**src/rtl/branch_cmp_pred_pkg.sv**
```systemverilog
// Shared definitions for the branch compare/predict unit: branch op codes,
// predictor reset value and small decode/counter helpers.
package branch_cmp_pred_pkg;

    localparam logic [3:0] BOP_BEQ    = 4'b0001;
    localparam logic [3:0] BOP_BNE    = 4'b0010;
    localparam logic [3:0] BOP_BLEZ   = 4'b0011;
    localparam logic [3:0] BOP_BGTZ   = 4'b0100;
    localparam logic [3:0] BOP_BLTZ   = 4'b0101;
    localparam logic [3:0] BOP_BGEZ   = 4'b0110;
    localparam logic [3:0] BOP_BGEZAL = 4'b0111;
    localparam logic [3:0] BOP_BLTU   = 4'b1000;
    localparam logic [3:0] BOP_BGEU   = 4'b1001;

    localparam logic [1:0] PHT_RESET = 2'b01;

    // 2-bit saturating counter step toward taken (up=1) or not-taken (up=0)
    function automatic logic [1:0] cnt2_update(input logic [1:0] cnt, input logic up);
        logic [1:0] res;
        res = cnt;
        if (up) begin
            if (cnt != 2'b11) res = cnt + 2'b01;
            else              res = cnt;
        end else begin
            if (cnt != 2'b00) res = cnt - 2'b01;
            else              res = cnt;
        end
        return res;
    endfunction

    function automatic logic is_branch(input logic [3:0] bop);
        logic res;
        case (bop)
            BOP_BEQ, BOP_BNE, BOP_BLEZ, BOP_BGTZ, BOP_BLTZ,
            BOP_BGEZ, BOP_BGEZAL, BOP_BLTU, BOP_BGEU: res = 1'b1;
            default:                                   res = 1'b0;
        endcase
        return res;
    endfunction

    function automatic logic uses_zero_operand(input logic [3:0] bop);
        logic res;
        case (bop)
            BOP_BLEZ, BOP_BGTZ, BOP_BLTZ, BOP_BGEZ, BOP_BGEZAL: res = 1'b1;
            default:                                           res = 1'b0;
        endcase
        return res;
    endfunction

    function automatic logic is_unsigned_op(input logic [3:0] bop);
        logic res;
        case (bop)
            BOP_BLTU, BOP_BGEU: res = 1'b1;
            default:            res = 1'b0;
        endcase
        return res;
    endfunction

    function automatic logic branch_taken(input logic [3:0] bop, input logic more,
                                          input logic zero, input logic less);
        logic res;
        case (bop)
            BOP_BEQ:                       res = zero;
            BOP_BNE:                       res = ~zero;
            BOP_BLEZ:                      res = less | zero;
            BOP_BGTZ:                      res = more;
            BOP_BLTZ, BOP_BLTU:            res = less;
            BOP_BGEZ, BOP_BGEZAL, BOP_BGEU: res = more | zero;
            default:                       res = 1'b0;
        endcase
        return res;
    endfunction

endpackage

```
**src/rtl/branch_cmp_pred_if.sv**
```systemverilog
// Request/result bundle between the ID stage and the branch compare/predict unit.
interface branch_cmp_pred_if #(
    parameter int WIDTH = 32,
    parameter int CNT_W = 32
);
    logic             in_valid;
    logic             in_ready;
    logic [31:0]      pc;
    logic [WIDTH-1:0] d1;
    logic [WIDTH-1:0] d2;
    logic [3:0]       bop;
    logic             pred_taken;
    logic             flush;
    logic             out_valid;
    logic             out_ready;
    logic             taken;
    logic             more;
    logic             zero;
    logic             less;
    logic             mispredict;
    logic [CNT_W-1:0] branch_cnt;
    logic [CNT_W-1:0] mispred_cnt;

    modport master (
        output in_valid, pc, d1, d2, bop, flush, out_ready,
        input  in_ready, pred_taken, out_valid, taken, more, zero, less,
               mispredict, branch_cnt, mispred_cnt
    );

    modport slave (
        input  in_valid, pc, d1, d2, bop, flush, out_ready,
        output in_ready, pred_taken, out_valid, taken, more, zero, less,
               mispredict, branch_cnt, mispred_cnt
    );
endinterface

```
**src/rtl/branch_cmp_pred_bcmp_core.sv**
```systemverilog
// Combinational WIDTH-bit magnitude compare producing one-hot more/zero/less,
// signed or unsigned selectable.
module bcmp_core #(
    parameter int WIDTH = 32
) (
    input  logic [WIDTH-1:0] a,
    input  logic [WIDTH-1:0] b,
    input  logic             is_signed,
    output logic             more,
    output logic             zero,
    output logic             less
);
    logic [WIDTH-1:0] a_x_s;
    logic [WIDTH-1:0] b_x_s;

    // Flipping the sign bits turns a two's-complement compare into an unsigned one
    always_comb begin
        a_x_s = {a[WIDTH-1] ^ is_signed, a[WIDTH-2:0]};
        b_x_s = {b[WIDTH-1] ^ is_signed, b[WIDTH-2:0]};
        zero  = (a == b);
        less  = (a_x_s < b_x_s);
        more  = ~less & ~zero;
    end
endmodule

```
**src/rtl/branch_cmp_pred.sv**
```systemverilog
// Branch compare/resolve unit with PC-indexed 2-bit predictor table, one result
// stage with valid/ready handshake, flush and branch/mispredict statistics.
module branch_cmp_pred
    import branch_cmp_pred_pkg::*;
#(
    parameter int WIDTH     = 32,
    parameter int PHT_DEPTH = 64,
    parameter int CNT_W     = 32
) (
    input logic              clk,
    input logic              reset,
    branch_cmp_pred_if.slave bus
);
    localparam int IDX_W = $clog2(PHT_DEPTH);

    logic [1:0]       pht_q [PHT_DEPTH];
    logic [1:0]       pht_d [PHT_DEPTH];
    logic             out_valid_q, out_valid_d;
    logic             taken_q, taken_d;
    logic             more_q, more_d;
    logic             zero_q, zero_d;
    logic             less_q, less_d;
    logic             mispredict_q, mispredict_d;
    logic             is_br_q, is_br_d;
    logic [IDX_W-1:0] idx_q, idx_d;
    logic [CNT_W-1:0] branch_cnt_q, branch_cnt_d;
    logic [CNT_W-1:0] mispred_cnt_q, mispred_cnt_d;

    logic [IDX_W-1:0] rd_idx_s;
    logic [WIDTH-1:0] operand_b_s;
    logic             cmp_more_s, cmp_zero_s, cmp_less_s;
    logic             in_ready_s, accept_s, consume_s, update_s, pred_s;
    logic [1:0]       upd_cnt_s;
    logic             unused_pc_bits_s;

    assign rd_idx_s         = bus.pc[IDX_W+1:2];
    assign unused_pc_bits_s = ^{bus.pc[31:IDX_W+2], bus.pc[1:0]};
    assign operand_b_s      = uses_zero_operand(bus.bop) ? {WIDTH{1'b0}} : bus.d2;

    bcmp_core #(.WIDTH(WIDTH)) u_cmp (
        .a         (bus.d1),
        .b         (operand_b_s),
        .is_signed (~is_unsigned_op(bus.bop)),
        .more      (cmp_more_s),
        .zero      (cmp_zero_s),
        .less      (cmp_less_s)
    );

    // Handshake decode; the prediction bypasses the counter being written this cycle
    always_comb begin
        in_ready_s = ~out_valid_q | bus.out_ready;
        accept_s   = bus.in_valid & in_ready_s & ~bus.flush;
        consume_s  = out_valid_q & bus.out_ready & ~bus.flush;
        update_s   = consume_s & is_br_q;
        upd_cnt_s  = cnt2_update(pht_q[idx_q], taken_q);
        if (update_s && (idx_q == rd_idx_s)) pred_s = upd_cnt_s[1];
        else                                 pred_s = pht_q[rd_idx_s][1];
    end

    // Next-state for the result register, predictor table and statistics
    always_comb begin
        pht_d         = pht_q;
        out_valid_d   = out_valid_q;
        taken_d       = taken_q;
        more_d        = more_q;
        zero_d        = zero_q;
        less_d        = less_q;
        mispredict_d  = mispredict_q;
        is_br_d       = is_br_q;
        idx_d         = idx_q;
        branch_cnt_d  = branch_cnt_q;
        mispred_cnt_d = mispred_cnt_q;

        if (update_s) begin
            pht_d[idx_q] = upd_cnt_s;
            branch_cnt_d = branch_cnt_q + {{(CNT_W-1){1'b0}}, 1'b1};
            if (mispredict_q) mispred_cnt_d = mispred_cnt_q + {{(CNT_W-1){1'b0}}, 1'b1};
            else              mispred_cnt_d = mispred_cnt_q;
        end else begin
            pht_d[idx_q] = pht_q[idx_q];
        end

        if (bus.flush) begin
            out_valid_d = 1'b0;
        end else if (accept_s) begin
            out_valid_d  = 1'b1;
            more_d       = cmp_more_s;
            zero_d       = cmp_zero_s;
            less_d       = cmp_less_s;
            is_br_d      = is_branch(bus.bop);
            idx_d        = rd_idx_s;
            taken_d      = branch_taken(bus.bop, cmp_more_s, cmp_zero_s, cmp_less_s);
            mispredict_d = is_branch(bus.bop) &
                           (branch_taken(bus.bop, cmp_more_s, cmp_zero_s, cmp_less_s) != pred_s);
        end else if (bus.out_ready) begin
            out_valid_d = 1'b0;
        end else begin
            out_valid_d = out_valid_q;
        end
    end

    // State registers with synchronous reset
    always_ff @(posedge clk) begin
        if (reset) begin
            for (int i = 0; i < PHT_DEPTH; i++) pht_q[i] <= PHT_RESET;
            out_valid_q   <= 1'b0;
            taken_q       <= 1'b0;
            more_q        <= 1'b0;
            zero_q        <= 1'b0;
            less_q        <= 1'b0;
            mispredict_q  <= 1'b0;
            is_br_q       <= 1'b0;
            idx_q         <= {IDX_W{1'b0}};
            branch_cnt_q  <= {CNT_W{1'b0}};
            mispred_cnt_q <= {CNT_W{1'b0}};
        end else begin
            pht_q         <= pht_d;
            out_valid_q   <= out_valid_d;
            taken_q       <= taken_d;
            more_q        <= more_d;
            zero_q        <= zero_d;
            less_q        <= less_d;
            mispredict_q  <= mispredict_d;
            is_br_q       <= is_br_d;
            idx_q         <= idx_d;
            branch_cnt_q  <= branch_cnt_d;
            mispred_cnt_q <= mispred_cnt_d;
        end
    end

    assign bus.in_ready    = in_ready_s;
    assign bus.pred_taken  = pred_s;
    assign bus.out_valid   = out_valid_q;
    assign bus.taken       = taken_q;
    assign bus.more        = more_q;
    assign bus.zero        = zero_q;
    assign bus.less        = less_q;
    assign bus.mispredict  = mispredict_q;
    assign bus.branch_cnt  = branch_cnt_q;
    assign bus.mispred_cnt = mispred_cnt_q;
endmodule
```
**src/flat_wrapper.sv**
```systemverilog
// flat-port wrapper written by rule: the top's interface ports become plain ports
module branch_cmp_pred_flat import branch_cmp_pred_pkg::*;
#(
    parameter int WIDTH     = 32,
    parameter int PHT_DEPTH = 64,
    parameter int CNT_W     = 32
)
  (clk, reset, bus_in_valid, bus_pc, bus_d1, bus_d2, bus_bop, bus_flush, bus_out_ready, bus_in_ready, bus_pred_taken, bus_out_valid, bus_taken, bus_more, bus_zero, bus_less, bus_mispredict, bus_branch_cnt, bus_mispred_cnt);
  branch_cmp_pred_if #(.WIDTH(WIDTH), .CNT_W(CNT_W)) bus_i ();
  input logic clk;
  input logic reset;
  input wire logic [$bits(bus_i.in_valid)-1:0] bus_in_valid;
  input wire logic [$bits(bus_i.pc)-1:0] bus_pc;
  input wire logic [$bits(bus_i.d1)-1:0] bus_d1;
  input wire logic [$bits(bus_i.d2)-1:0] bus_d2;
  input wire logic [$bits(bus_i.bop)-1:0] bus_bop;
  input wire logic [$bits(bus_i.flush)-1:0] bus_flush;
  input wire logic [$bits(bus_i.out_ready)-1:0] bus_out_ready;
  output wire logic [$bits(bus_i.in_ready)-1:0] bus_in_ready;
  output wire logic [$bits(bus_i.pred_taken)-1:0] bus_pred_taken;
  output wire logic [$bits(bus_i.out_valid)-1:0] bus_out_valid;
  output wire logic [$bits(bus_i.taken)-1:0] bus_taken;
  output wire logic [$bits(bus_i.more)-1:0] bus_more;
  output wire logic [$bits(bus_i.zero)-1:0] bus_zero;
  output wire logic [$bits(bus_i.less)-1:0] bus_less;
  output wire logic [$bits(bus_i.mispredict)-1:0] bus_mispredict;
  output wire logic [$bits(bus_i.branch_cnt)-1:0] bus_branch_cnt;
  output wire logic [$bits(bus_i.mispred_cnt)-1:0] bus_mispred_cnt;
  assign bus_i.in_valid = bus_in_valid;
  assign bus_i.pc = bus_pc;
  assign bus_i.d1 = bus_d1;
  assign bus_i.d2 = bus_d2;
  assign bus_i.bop = bus_bop;
  assign bus_i.flush = bus_flush;
  assign bus_i.out_ready = bus_out_ready;
  assign bus_in_ready = bus_i.in_ready;
  assign bus_pred_taken = bus_i.pred_taken;
  assign bus_out_valid = bus_i.out_valid;
  assign bus_taken = bus_i.taken;
  assign bus_more = bus_i.more;
  assign bus_zero = bus_i.zero;
  assign bus_less = bus_i.less;
  assign bus_mispredict = bus_i.mispredict;
  assign bus_branch_cnt = bus_i.branch_cnt;
  assign bus_mispred_cnt = bus_i.mispred_cnt;
  branch_cmp_pred #(.WIDTH(WIDTH), .PHT_DEPTH(PHT_DEPTH), .CNT_W(CNT_W)) u_core (.clk(clk), .reset(reset), .bus(bus_i));
endmodule
```
**config.mk**
```make
export PLATFORM = asap7
export DESIGN_NAME = branch_cmp_pred_flat
export DESIGN_NICKNAME = d
export VERILOG_FILES = /design/src/rtl/branch_cmp_pred_pkg.sv /design/src/rtl/branch_cmp_pred_if.sv /design/src/rtl/branch_cmp_pred_bcmp_core.sv /design/src/rtl/branch_cmp_pred.sv /design/src/flat_wrapper.sv
export SDC_FILE = /design/constraint.sdc
export NUM_CORES = 1
export LEC_CHECK = 0
export BUFFER_PORTS_ARGS = -buffer_cell BUFx2_ASAP7_75t_R
export CORE_ASPECT_RATIO = 1.4
export CORE_UTILIZATION = 40
export CORNER = BC
export CTS_CLUSTER_DIAMETER = 8
export CTS_CLUSTER_SIZE = 25
export DETAILED_ROUTE_END_ITERATION = 8
export GPL_TIMING_DRIVEN = 0
export SYNTH_ARGS = -nofsm -noshare
export SYNTH_HDL_FRONTEND = slang
export SYNTH_SLANG_ARGS = --single-unit
```
**constraint.sdc**
```tcl
# times in ps, capacitances in fF
create_clock -name clk -period 370 [get_ports clk]
set_input_delay 37 -clock clk [delete_from_list [all_inputs] [get_ports clk]]
set_output_delay 37 -clock clk [all_outputs]
set_load 2 [all_outputs]
```
# Yosys cells after proc, flatten, opt, wreduce, memory -nomap -nowiden
# Memory sizes are Yosys's and may differ from the RTL's. A register that Yosys moved wholly into a read port is not among the register bits.
# Cells that the tools add are included.
# totals
reg_bits,204
latch_bits,0
ram_bits,0
romBits,32
inputBits,105
output_inout_bits,72
word_cells,151
memories,2
# mem_list
name,depth,width,read_ports,rd_ports_with_merged_regs,write_ports,line,source
(no name shown),16,1,1,1,0,branch_cmp_pred_pkg.sv:33,case (bop)
(no name shown),16,1,1,0,0,branch_cmp_pred_pkg.sv:33,
# classes
n_addsub,4
multipliers,0
div_mod_pow,0
magnitude_cmp,4
n_eq_ne,13
n_shift,0
mux,25
bitwise,19
n_reduce_logical,11
# ops
op,n
$bwmux 128,2
$mux 128,1
$add 32x1->32 const B,2
$eq 32x32->1,1
$lt 32x32->1,1
$mux 32,1
$bmux 2 s6,2
$eq 4x3->1 const B,4
$mux 2,8
$ge 7x7->1 const B,2
$not 6->7,2
$demux 2 s6,1
$mux 1,9
$eq 4x2->1 const B,2
$eq 4x4->1 const B,2
$and 1x1->1,7
$lt 7x1->1 const B,1
$eq 6x6->1,1
$pmux 1 s6,1
$reduce_or 2->1,3
$not 1->1,5
$reduce_or 5->1,1
$eq 4x1->1 const B,1
$reduce_and 2->1,2
other kinds (9),14

# Depth between registers and ports, before layout
# Gate-level depths: netlist (run 1).
# logic_depth
word_depth,14
mapped_depth,16
mapped_depth_nobuf,11

# Modules after synthesis
# From an unflattened synthesis (run 1), not the netlist that was laid out.
# hier_totals
hier_cells,1502
area_unflattened_um2,185.224
# modules_own_cells
module,n_inst,cells_each,area_per_inst_um2,seq_area_each_um2
branch_cmp_pred,1,1377,172.525,59.778
bcmp_core,1,125,12.699,0.000

# Worst setup path after synthesis (run 1)
# Ideal clock, no wire load.
# synth_path
path_kind,reg2reg
start,"reg u_core.mispred_cnt_q[5], in the netlist u_core.bus.mispred_cnt[5]"
end,"reg u_core.mispred_cnt_q[31], in the netlist u_core.bus.mispred_cnt[31]"
setup_time_ps,15.0
arrival_time_ps,383.6
required_time_ps,355.0
setup_slack_ps,-28.7
path_stages_with_launch,12
n_path_buf,0
synth_period_minus_slack_ps,398.7
path_cell_list,DFFHQNx1 -> OR4x1 -> OR5x1 -> OR5x1 -> OR5x1 -> OR4x1 -> OR4x1 -> OR3x1 -> OR3x1 -> OR3x1 -> XNOR2x1 -> AND2x2
# synth_between
elab_chain_len,1
# synth_lines
item,line,source
from (decl),branch_cmp_pred.sv:27,"logic [CNT_W-1:0] mispred_cnt_q, mispred_cnt_d;"
from (signal assigned),branch_cmp_pred.sv:115,mispred_cnt_q <= {CNT_W{1'b0}};
from (signal assigned),branch_cmp_pred.sv:127,mispred_cnt_q <= mispred_cnt_d;
$add 32x1->32,branch_cmp_pred.sv:77,"if (mispredict_q) mispred_cnt_d = mispred_cnt_q + {{(CNT_W-1){1'b0}}, 1'b1};"
# Every way passes these cells.
# A chain may end at the register's enable or synchronous reset.

# Worst setup path in the final report (run 1)
# layout_path
start,reg u_core.idx_q[0]
end,out bus_pred_taken
# layout_between
elab_chain_len,8
elab_cells_between_ends,14
classes_between,add/sub (2); eq/ne (2); mux (7); bitwise (1); reduce/logical (2)
# layout_lines
item,line,source
from (decl),branch_cmp_pred.sv:25,"logic [IDX_W-1:0] idx_q, idx_d;"
from (signal assigned),branch_cmp_pred.sv:113,idx_q <= {IDX_W{1'b0}};
from (signal assigned),branch_cmp_pred.sv:125,idx_q <= idx_d;
$not 6->7 (implied by the code),branch_cmp_pred.sv:55,"upd_cnt_s = cnt2_update(pht_q[idx_q], taken_q);"
$bmux 2 s6,branch_cmp_pred.sv:55,
$mux 2 (implied by the code) (2 in a row),branch_cmp_pred.sv:55,
$sub 2x1->2 (tied with other cells),branch_cmp_pred_pkg.sv:25,if (cnt != 2'b00) res = cnt - 2'b01;
"$mux 2, on equally long branches","branch_cmp_pred_pkg.sv:25, branch_cmp_pred_pkg.sv:22",
$mux 2,branch_cmp_pred_pkg.sv:21,if (up) begin
$mux 1 *,branch_cmp_pred.sv:56,if (update_s && (idx_q == rd_idx_s)) pred_s = upd_cnt_s[1];
to (decl),flat_wrapper.sv:20,output wire logic [$bits(bus_i.pred_taken)-1:0] bus_pred_taken;
# Every way passes the cells marked *; elsewhere a longest branch is shown, timed or not. The select of a mux whose other input is x is not followed.

==> out/metrics.yaml, run 1 <==
critical_path:
  worstPathCellList: "BUFx6f -> BUFx6f -> AND3x2 -> BUFx6f -> AO22x1 -> OR4x1 -> AOI22x1 -> AND4x2 -> MAJx2 -> NAND2x1 -> AND2x2 -> BUFx6f"
  crit_type: "reg2out"
  cp_common_cell: "BUFx6f"
  path_max_fanout: 10
  slowest_stage: "DFFHQNx1"
  crit_path_start_kind: "register"
  path_buf_inv: 4
  reg2reg_depth: 13
  path_delay_family: "simple AND/OR/NAND/NOR gates"
  path_depth: 12
  cp.required_ps: 333
  arrival_ps: 343
  cp-end-kind: "primary output"
  cpPeakStageDelay_ps: 38
sta:
  max_freq_ghz: 2.63
  slew_headroom: 0.787
  hold_violations: 0
  final-setup-viol-count: 1
  tightest_slew_ps: 68.2
  period_minus_slack_ps: 380
  hold_ws_ps: 4.96
  slew_viol_final: 0
  tns_ps: -9.57
  worst_slack_ps: -9.57
  period_share: 1.03
  skew_ps: 6.57
  rsz0062_at_grt: "yes"
yosys:
  synth-seq-area-share: 0.324
  avgSynthCellArea_um2: 0.120
  async_flop_share: 0
  syn-num-nets: 1643
  synth_flop_cell: "DFFHQNx1"
  ys_warn_count: 1
  ys_ff_latch: 205
  yosys-top-cells-area: "DFFHQNx1 (32%), OR3x1 (9.5%), AO21x1 (8.0%)"
  synthDominantCellAreaShare: 0.324
  synth_cell_type_count: 35
  synthCells: 1538
  synth_top_area_cell: "DFFHQNx1"
  syn-cell-area_um2: 184
global_route:
  m2_usage: 0.231
  grt_max_degree: 26
  grt_overflow: 0
  grt_use_total: 0.113
  use_m3: 0.263
  use_m4: 0.0176
  grt_pass1_wl_um: 7890
  grt_pass1_vias: 13877
  grt_busiest_layer: "M3"
pwr:
  power_density_nw_per_um2: 8880
  p_seq_frac: 0.446
  p_leak_uw: 0.145
  p_total_uw: 1900
  p_int_uw: 1330
  p_comb_frac: 0.207
  switching_share: 0.298
  power.share.clock: 0.347
  p_switching_uw: 567
  ir_worst_vdd_v: 0.00369
final_layout:
  drive_gt1_frac: 0.321
  final_area_um2: 214
  seq_area_um2: 59.8
  antennaDiodeCount: 0
  finish.utilization: 0.471
  syn2layout_area_growth_pct: 16.0
  nets: 1861
  multi_input_area_um2: 109
  fillers: 2394
hold_path:
  hold_path_class: "in2reg"
  whs_path_depth: 3
cts:
  clkTransAtPathRegs_ps: 15
  clock-root-buffer: "BUFx8"
  worstSkewPairLatency_ps: 65
  cts_tree: "built"
  cts.sinks: 205
  clk_path_buf_depth: 3
  h-tree-depth: 1
  cts_buffers: 13
drt:
  drt_iter0_drc: 354
  vias_per_cell: 7.93
  wl_per_cell_um: 2.75
  dr.pass1.iters: 4
  drc_errors: 0
  wl_um: 5360
  dr_total_vias: 15441
  detail-route-antenna-nets: 0
floorplanning:
  die_area_um2: 552
  core-area_um2: 454
  num_rows: 93
  io_pins: 177
  die_h_um: 27.4
  start_util: 0.406
  die_w_um: 20.1
status:
  status: "complete, but fails checks"
  failed_checks: "negative setup slack"
placed_design:
  port_buffers: 146
  dpl.hpwl_um: 3920
  placed_cell_area_um2: 200
  place.gp.congestion: 0.617
run:
  max-cap-violations: 0
## logic make-up (layout without fill, tap and decap cells)
family,after synthesis,in the layout,share of synthesized area
DFF,205,205,0.324
AOI/OAI and AO/OA,491,491,0.303
buffers and inverters,295,519,0.0900
and+or+nand+nor,507,507,0.248
xor gates and xnor gates,36,36,0.0315
adders and majority gates,4,4,0.00285
## flip-flops by register name (all words and copies together), names as in the netlist
register	count
u_core.pht_q	128
u_core.bus.branch_cnt	32
u_core.bus.mispred_cnt	32
u_core.idx_q	6
u_core.bus.less	1
u_core.bus.mispredict	1
u_core.bus.more	1
u_core.bus.out_valid	1
u_core.bus.taken	1
u_core.bus.zero	1
u_core.is_br_q	1
## metrics by stage
stage / std cells / setup WS [ps]
after global placement: 1870 / -45.1
after CTS: 1933 / -9.94
after global routing: 1948 / -18.6
after floorplan: 1538 / -17.5
after detailed placement: 1870 / -47.9
final: 1948 / -9.57
## worst min-delay path: stages
cell and delay, ps:
BUFx2 11, NOR2x1 9, OA211x2 23
## final timing paths
kind,startpoint,endpoint,slack [ps]
setup / recovery,u_core.idx_q[0]$_SDFFE_PP0P_,bus_pred_taken,-10
hold / removal,bus_out_ready,u_core.bus.out_valid$_SDFFE_PP0P_,5
setup reg to reg,u_core.is_br_q$_SDFFE_PP0P_,u_core.bus.branch_cnt[30]$_SDFFE_PP0P_,3
hold reg to reg,u_core.bus.branch_cnt[30]$_SDFFE_PP0P_,u_core.bus.branch_cnt[31]$_SDFFE_PP0P_,44
## power by group through the flow
stage	clock (µW)	sequential [µW]	combinational [µW]
final	658	848	393
after global routing	685	847	404
after CTS	661	849	386
after detailed placement	0	877	357
after global placement	0	877	356
after floorplan	0	876	273
## cell type report
class | count | area share
plain buffers | 121 | 0.0495
clock buffers | 16 | 0.0192
clock inverters | 5 | 0.00600
inverters | 171 | 0.0355
multi-input cells | 1038 | 0.509
flip-flops and latches | 205 | 0.280
well taps | 186 | 0.0254
repair buffers | 206 | 0.0761
## per-layer routing
layer  wire, µm  part of all wire  up-vias
M4          444             0.083      135
M6            0                 0        2
M3         2900              0.54      973
M2         1810              0.34     8491
M7            2           0.00037        -
M1            -                 -     5838
M5          201             0.037        2
## synth_stat cells (2+ instances only)
cell type,instances
MAJx2,4
AND3x1,79
NOR2x1,16
DFFHQNx1,205
OR5x1,13
AND4x1,10
AO22x1,18
XNOR2x2,34
OR4x1,36
OA22x2,10
NAND2x1,76
OR3x1,200
OAI21x1,81
AO222x2,5
INVx1,171
AND2x2,26
AOI21x1,74
AO21x1,169
OAI22x1,44
AOI211x1,3
OR2x2,46
OA21x2,10
NOR3x1,2
BUFx2,122
AOI22x1,7
XNOR2x1,2
NAND3x1,3
OA211x2,56
AO31x2,6
AO221x1,5
## cell usage in the layout (no fill, tap or decap), types with 18 or more instances in the layout
cell,count
AND2x2,26
AND3x1,75
OA211x2,56
OR4x1,36
BUFx2,236
AOI21x1,74
BUFx3,66
XNOR2x2,34
OAI21x1,81
DFFHQNx1,203
INVx1,167
NAND2x1,75
OR3x1,196
AO22x1,18
AO21x1,169
OR2x2,42
OAI22x1,44
## what timing repair did
action                                  4_1_cts  5_1_grt
hold buffers                                  1        0
cloned                                        2        0
setup buffers                                40       17
endpoints found under the hold margin         1        0
pin swaps                                    30       21
resized for setup                            89       18
endpoints found under the setup margin      138       59
Power figures use the tool's default switching activity.
==> inputs of run 2 (changes only) <==
--- a/config.mk
+++ b/config.mk
@@ -5,7 +5,7 @@
 export SDC_FILE = /design/constraint.sdc
 export NUM_CORES = 1
 export LEC_CHECK = 0
-export BUFFER_PORTS_ARGS = -buffer_cell BUFx2_ASAP7_75t_R
+export BUFFER_PORTS_ARGS = -buffer_cell BUFx4_ASAP7_75t_R
 export CORE_ASPECT_RATIO = 1.4
 export CORE_UTILIZATION = 40
 export CORNER = BC
==> run 2 against run 1 <==
The run still ends with negative setup slack unresolved. Register-to-register slack about the same. Utilization up 0.96 points. First-iteration DRC count down 18%. Via count up 0.31%. Fmax down 0.18%. Total power about the same. Final cell count unchanged. Setup slack worse by 0.69 ps. Clock-buffer cell count down 2. Global-route usage up 0.10 points. Critical path depth unchanged. Largest power group unchanged.
==> out/metrics.yaml, run 2 (synthesized netlist as in run 1, its figures left out) <==
status:
  status: "complete, but fails checks"  # unchanged
  failed_checks: "negative setup slack"  # unchanged
cts:
  cts_buffers: 13  # unchanged
  worstSkewPairLatency_ps: 66  # was 65 ps
  clkTransAtPathRegs_ps: 14  # was 15 ps
  cts.sinks: 205  # unchanged
  h-tree-depth: 1  # unchanged
  cts_tree: "built"  # unchanged
  clock-root-buffer: "BUFx8"  # unchanged
  clk_path_buf_depth: 3  # unchanged
sta:
  period_share: 1.03  # about the same
  rsz0062_at_grt: "yes"  # unchanged
  hold_ws_ps: 10.3  # was 4.96 ps
  slew_headroom: 0.794  # was 0.787
  hold_violations: 0  # unchanged
  max_freq_ghz: 2.63  # about the same
  worst_slack_ps: -10.3  # was -9.57 ps
  skew_ps: 8.25  # was 6.57 ps
  final-setup-viol-count: 1  # unchanged
  tightest_slew_ps: 65.8  # was 68.2 ps
  slew_viol_final: 0  # unchanged
  tns_ps: -10.3  # was -9.57 ps
  period_minus_slack_ps: 380  # about the same
global_route:
  grt_overflow: 0  # unchanged
  grt_pass1_wl_um: 7930  # was 7890 µm
  grt_use_total: 0.114  # was 0.113
  grt_max_degree: 26  # unchanged
  grt_pass1_vias: 13831  # was 13,877
critical_path:
  slowest_stage: "DFFHQNx2"  # was DFFHQNx1
  path_buf_inv: 3  # was 4
  crit_path_start_kind: "register"  # unchanged
  cp_common_cell: "BUFx6f"  # unchanged
  worstPathCellList: "BUFx6f -> NAND2x2 -> OR2x6 -> BUFx12f -> OAI22x1 -> OR4x1 -> AOI22x1 -> AND3x4 -> MAJx2 -> NAND2x1 -> AND2x2 -> BUFx6f"  # was BUFx6f -> BUFx6f -> AND3x2 -> BUFx6f -> AO22x1 -> OR4x1 -> AOI22x1 -> AND4x2 -> MAJx2 -> NAND2x1 -> AND2x2 -> BUFx6f
  cpPeakStageDelay_ps: 54  # was 38 ps
  arrival_ps: 343  # about the same
  cp-end-kind: "primary output"  # unchanged
  cp.required_ps: 333  # about the same
  path_delay_family: "simple AND/OR/NAND/NOR gates"  # unchanged
  crit_type: "reg2out"  # unchanged
  path_max_fanout: 5  # was 10
floorplanning:
  io_pins: 177  # unchanged
  core-area_um2: 454  # unchanged
  die_w_um: 20.1  # unchanged
  die_h_um: 27.4  # unchanged
  num_rows: 93  # unchanged
  start_util: 0.406  # unchanged
  die_area_um2: 552  # unchanged
drt:
  dr_total_vias: 15489  # was 15,441
  dr.pass1.iters: 4  # unchanged
  wl_um: 5460  # was 5360 µm
  wl_per_cell_um: 2.80  # was 2.75 µm
  detail-route-antenna-nets: 0  # unchanged
  drc_errors: 0  # unchanged
  drt_iter0_drc: 289  # was 354
  vias_per_cell: 7.95  # was 7.93
placed_design:
  placed_cells: 1870  # unchanged
  dpl.hpwl_um: 3980  # was 3920 µm
  placed_cell_area_um2: 205  # was 200 µm²
  place.gp.congestion: 0.633  # was 0.617
  port_buffers: 146  # unchanged
final_layout:
  final_cell_mix: "DFFHQNx1 (202), OR3x1 (195), AO21x1 (169)"  # was BUFx2 (236), DFFHQNx1 (203), OR3x1 (196)
  layout.cells.non_filler: 1948  # unchanged
  antennaDiodeCount: 0  # unchanged
  syn2layout_area_growth_pct: 18.4  # was 16.0%
  final_area_um2: 218  # was 214 µm²
  largest_reg_flops: 128  # unchanged
  nets: 1862  # was 1,861
  final_common_cell: "DFFHQNx1"  # was BUFx2
  drive_gt1_frac: 0.321  # about the same
  finish.utilization: 0.480  # was 0.471
  largest_register: "u_core.pht_q"  # unchanged
hold_path:
  hold_path_class: "in2reg"  # unchanged
pwr:
  ir_worst_vdd_v: 0.00448  # was 0.00369 V
  power_density_nw_per_um2: 8710  # was 8880 nW/µm²
  p_leak_uw: 0.150  # was 0.145 µW
run:
  max-cap-violations: 0  # unchanged
-- run 2: cell count changes in the layout (fill, tap and decap cells not counted), moves of 2 or more --
cell,delta
BUFx4,+146
BUFx2,-139
BUFx3,-12
BUFx6f,+5
AND3x2,-3
AND3x1,+2
CKINVDCx8,+2
INVx3,+2
-- run 2: final timing paths --
check	startpoint	end	slack, ps	depth (start not counted)
min	bus_out_ready	u_core.bus.out_valid$_SDFFE_PP0P_	10	3
max	u_core.idx_q[1]$_SDFFE_PP0P_	bus_pred_taken	-10	12
max reg2reg	u_core.idx_q[1]$_SDFFE_PP0P_	u_core.pht_q[66]$_SDFFE_PP1P_	2	16
min reg2reg	u_core.bus.branch_cnt[30]$_SDFFE_PP0P_	u_core.bus.branch_cnt[31]$_SDFFE_PP0P_	45	2
-- run 2: report_power, final --
group          switching, µW  internal, µW
registers               5.16           843
logic                    231           180
clock network            335           306
-- run 2: cell type report --
cell class                      instances  area, µm²
Multi-Input combinational cell       1038        109
Sequential cell                       205       59.8
Timing Repair Buffer                  206       20.8
Clock buffer                           14       3.85
Fill cell                            2442        236
Inverter                              171       7.58
Tap cell                              186       5.42
Buffer                                122       10.7
Clock inverter                          6       1.28
-- run 2: repair_timing --
item | in CTS | in global routing
hold buffers | 1 | 0
pin swaps | 29 | 19
gates cloned | 3 | 1
endpoints found under the hold margin | 1 | 0
setup buffers | 41 | 14
resized for setup | 98 | 7
setup endpoints to repair | 134 | 63
-- run 2: metal layers --
layer / part of all wire / track usage / wire (µm)
M7: 0 / 0 / 0
M6: 0 / 0 / 0
M5: 0.033 / 0.0285 / 178
M4: 0.081 / 0.0167 / 444
M3: 0.54 / 0.266 / 2970
M2: 0.34 / 0.235 / 1870
-- run 2: worst reg2reg max path, stage by stage (launching register included) --
cell and delay, ps:
DFFHQNx2 54, BUFx6f 21, NAND2x2 16, OR2x6 23
BUFx12f 19, OAI22x1 10, OR4x1 31, AOI22x1 18
BUFx3 18, BUFx3 12, NAND3x1 11, MAJx2 24
NAND2x1 8, OA21x2 28, BUFx2 37, OR3x1 17
AO21x1 13
-- run 2: metrics by stage --
step                      power [µW]  setup WS [ps]
after CTS                       1890          -6.54
after global routing            1930          -13.8
final                           1900          -10.3
after floorplan                 1150          -17.5
after global placement          1240          -45.5
after detailed placement        1250          -46.5
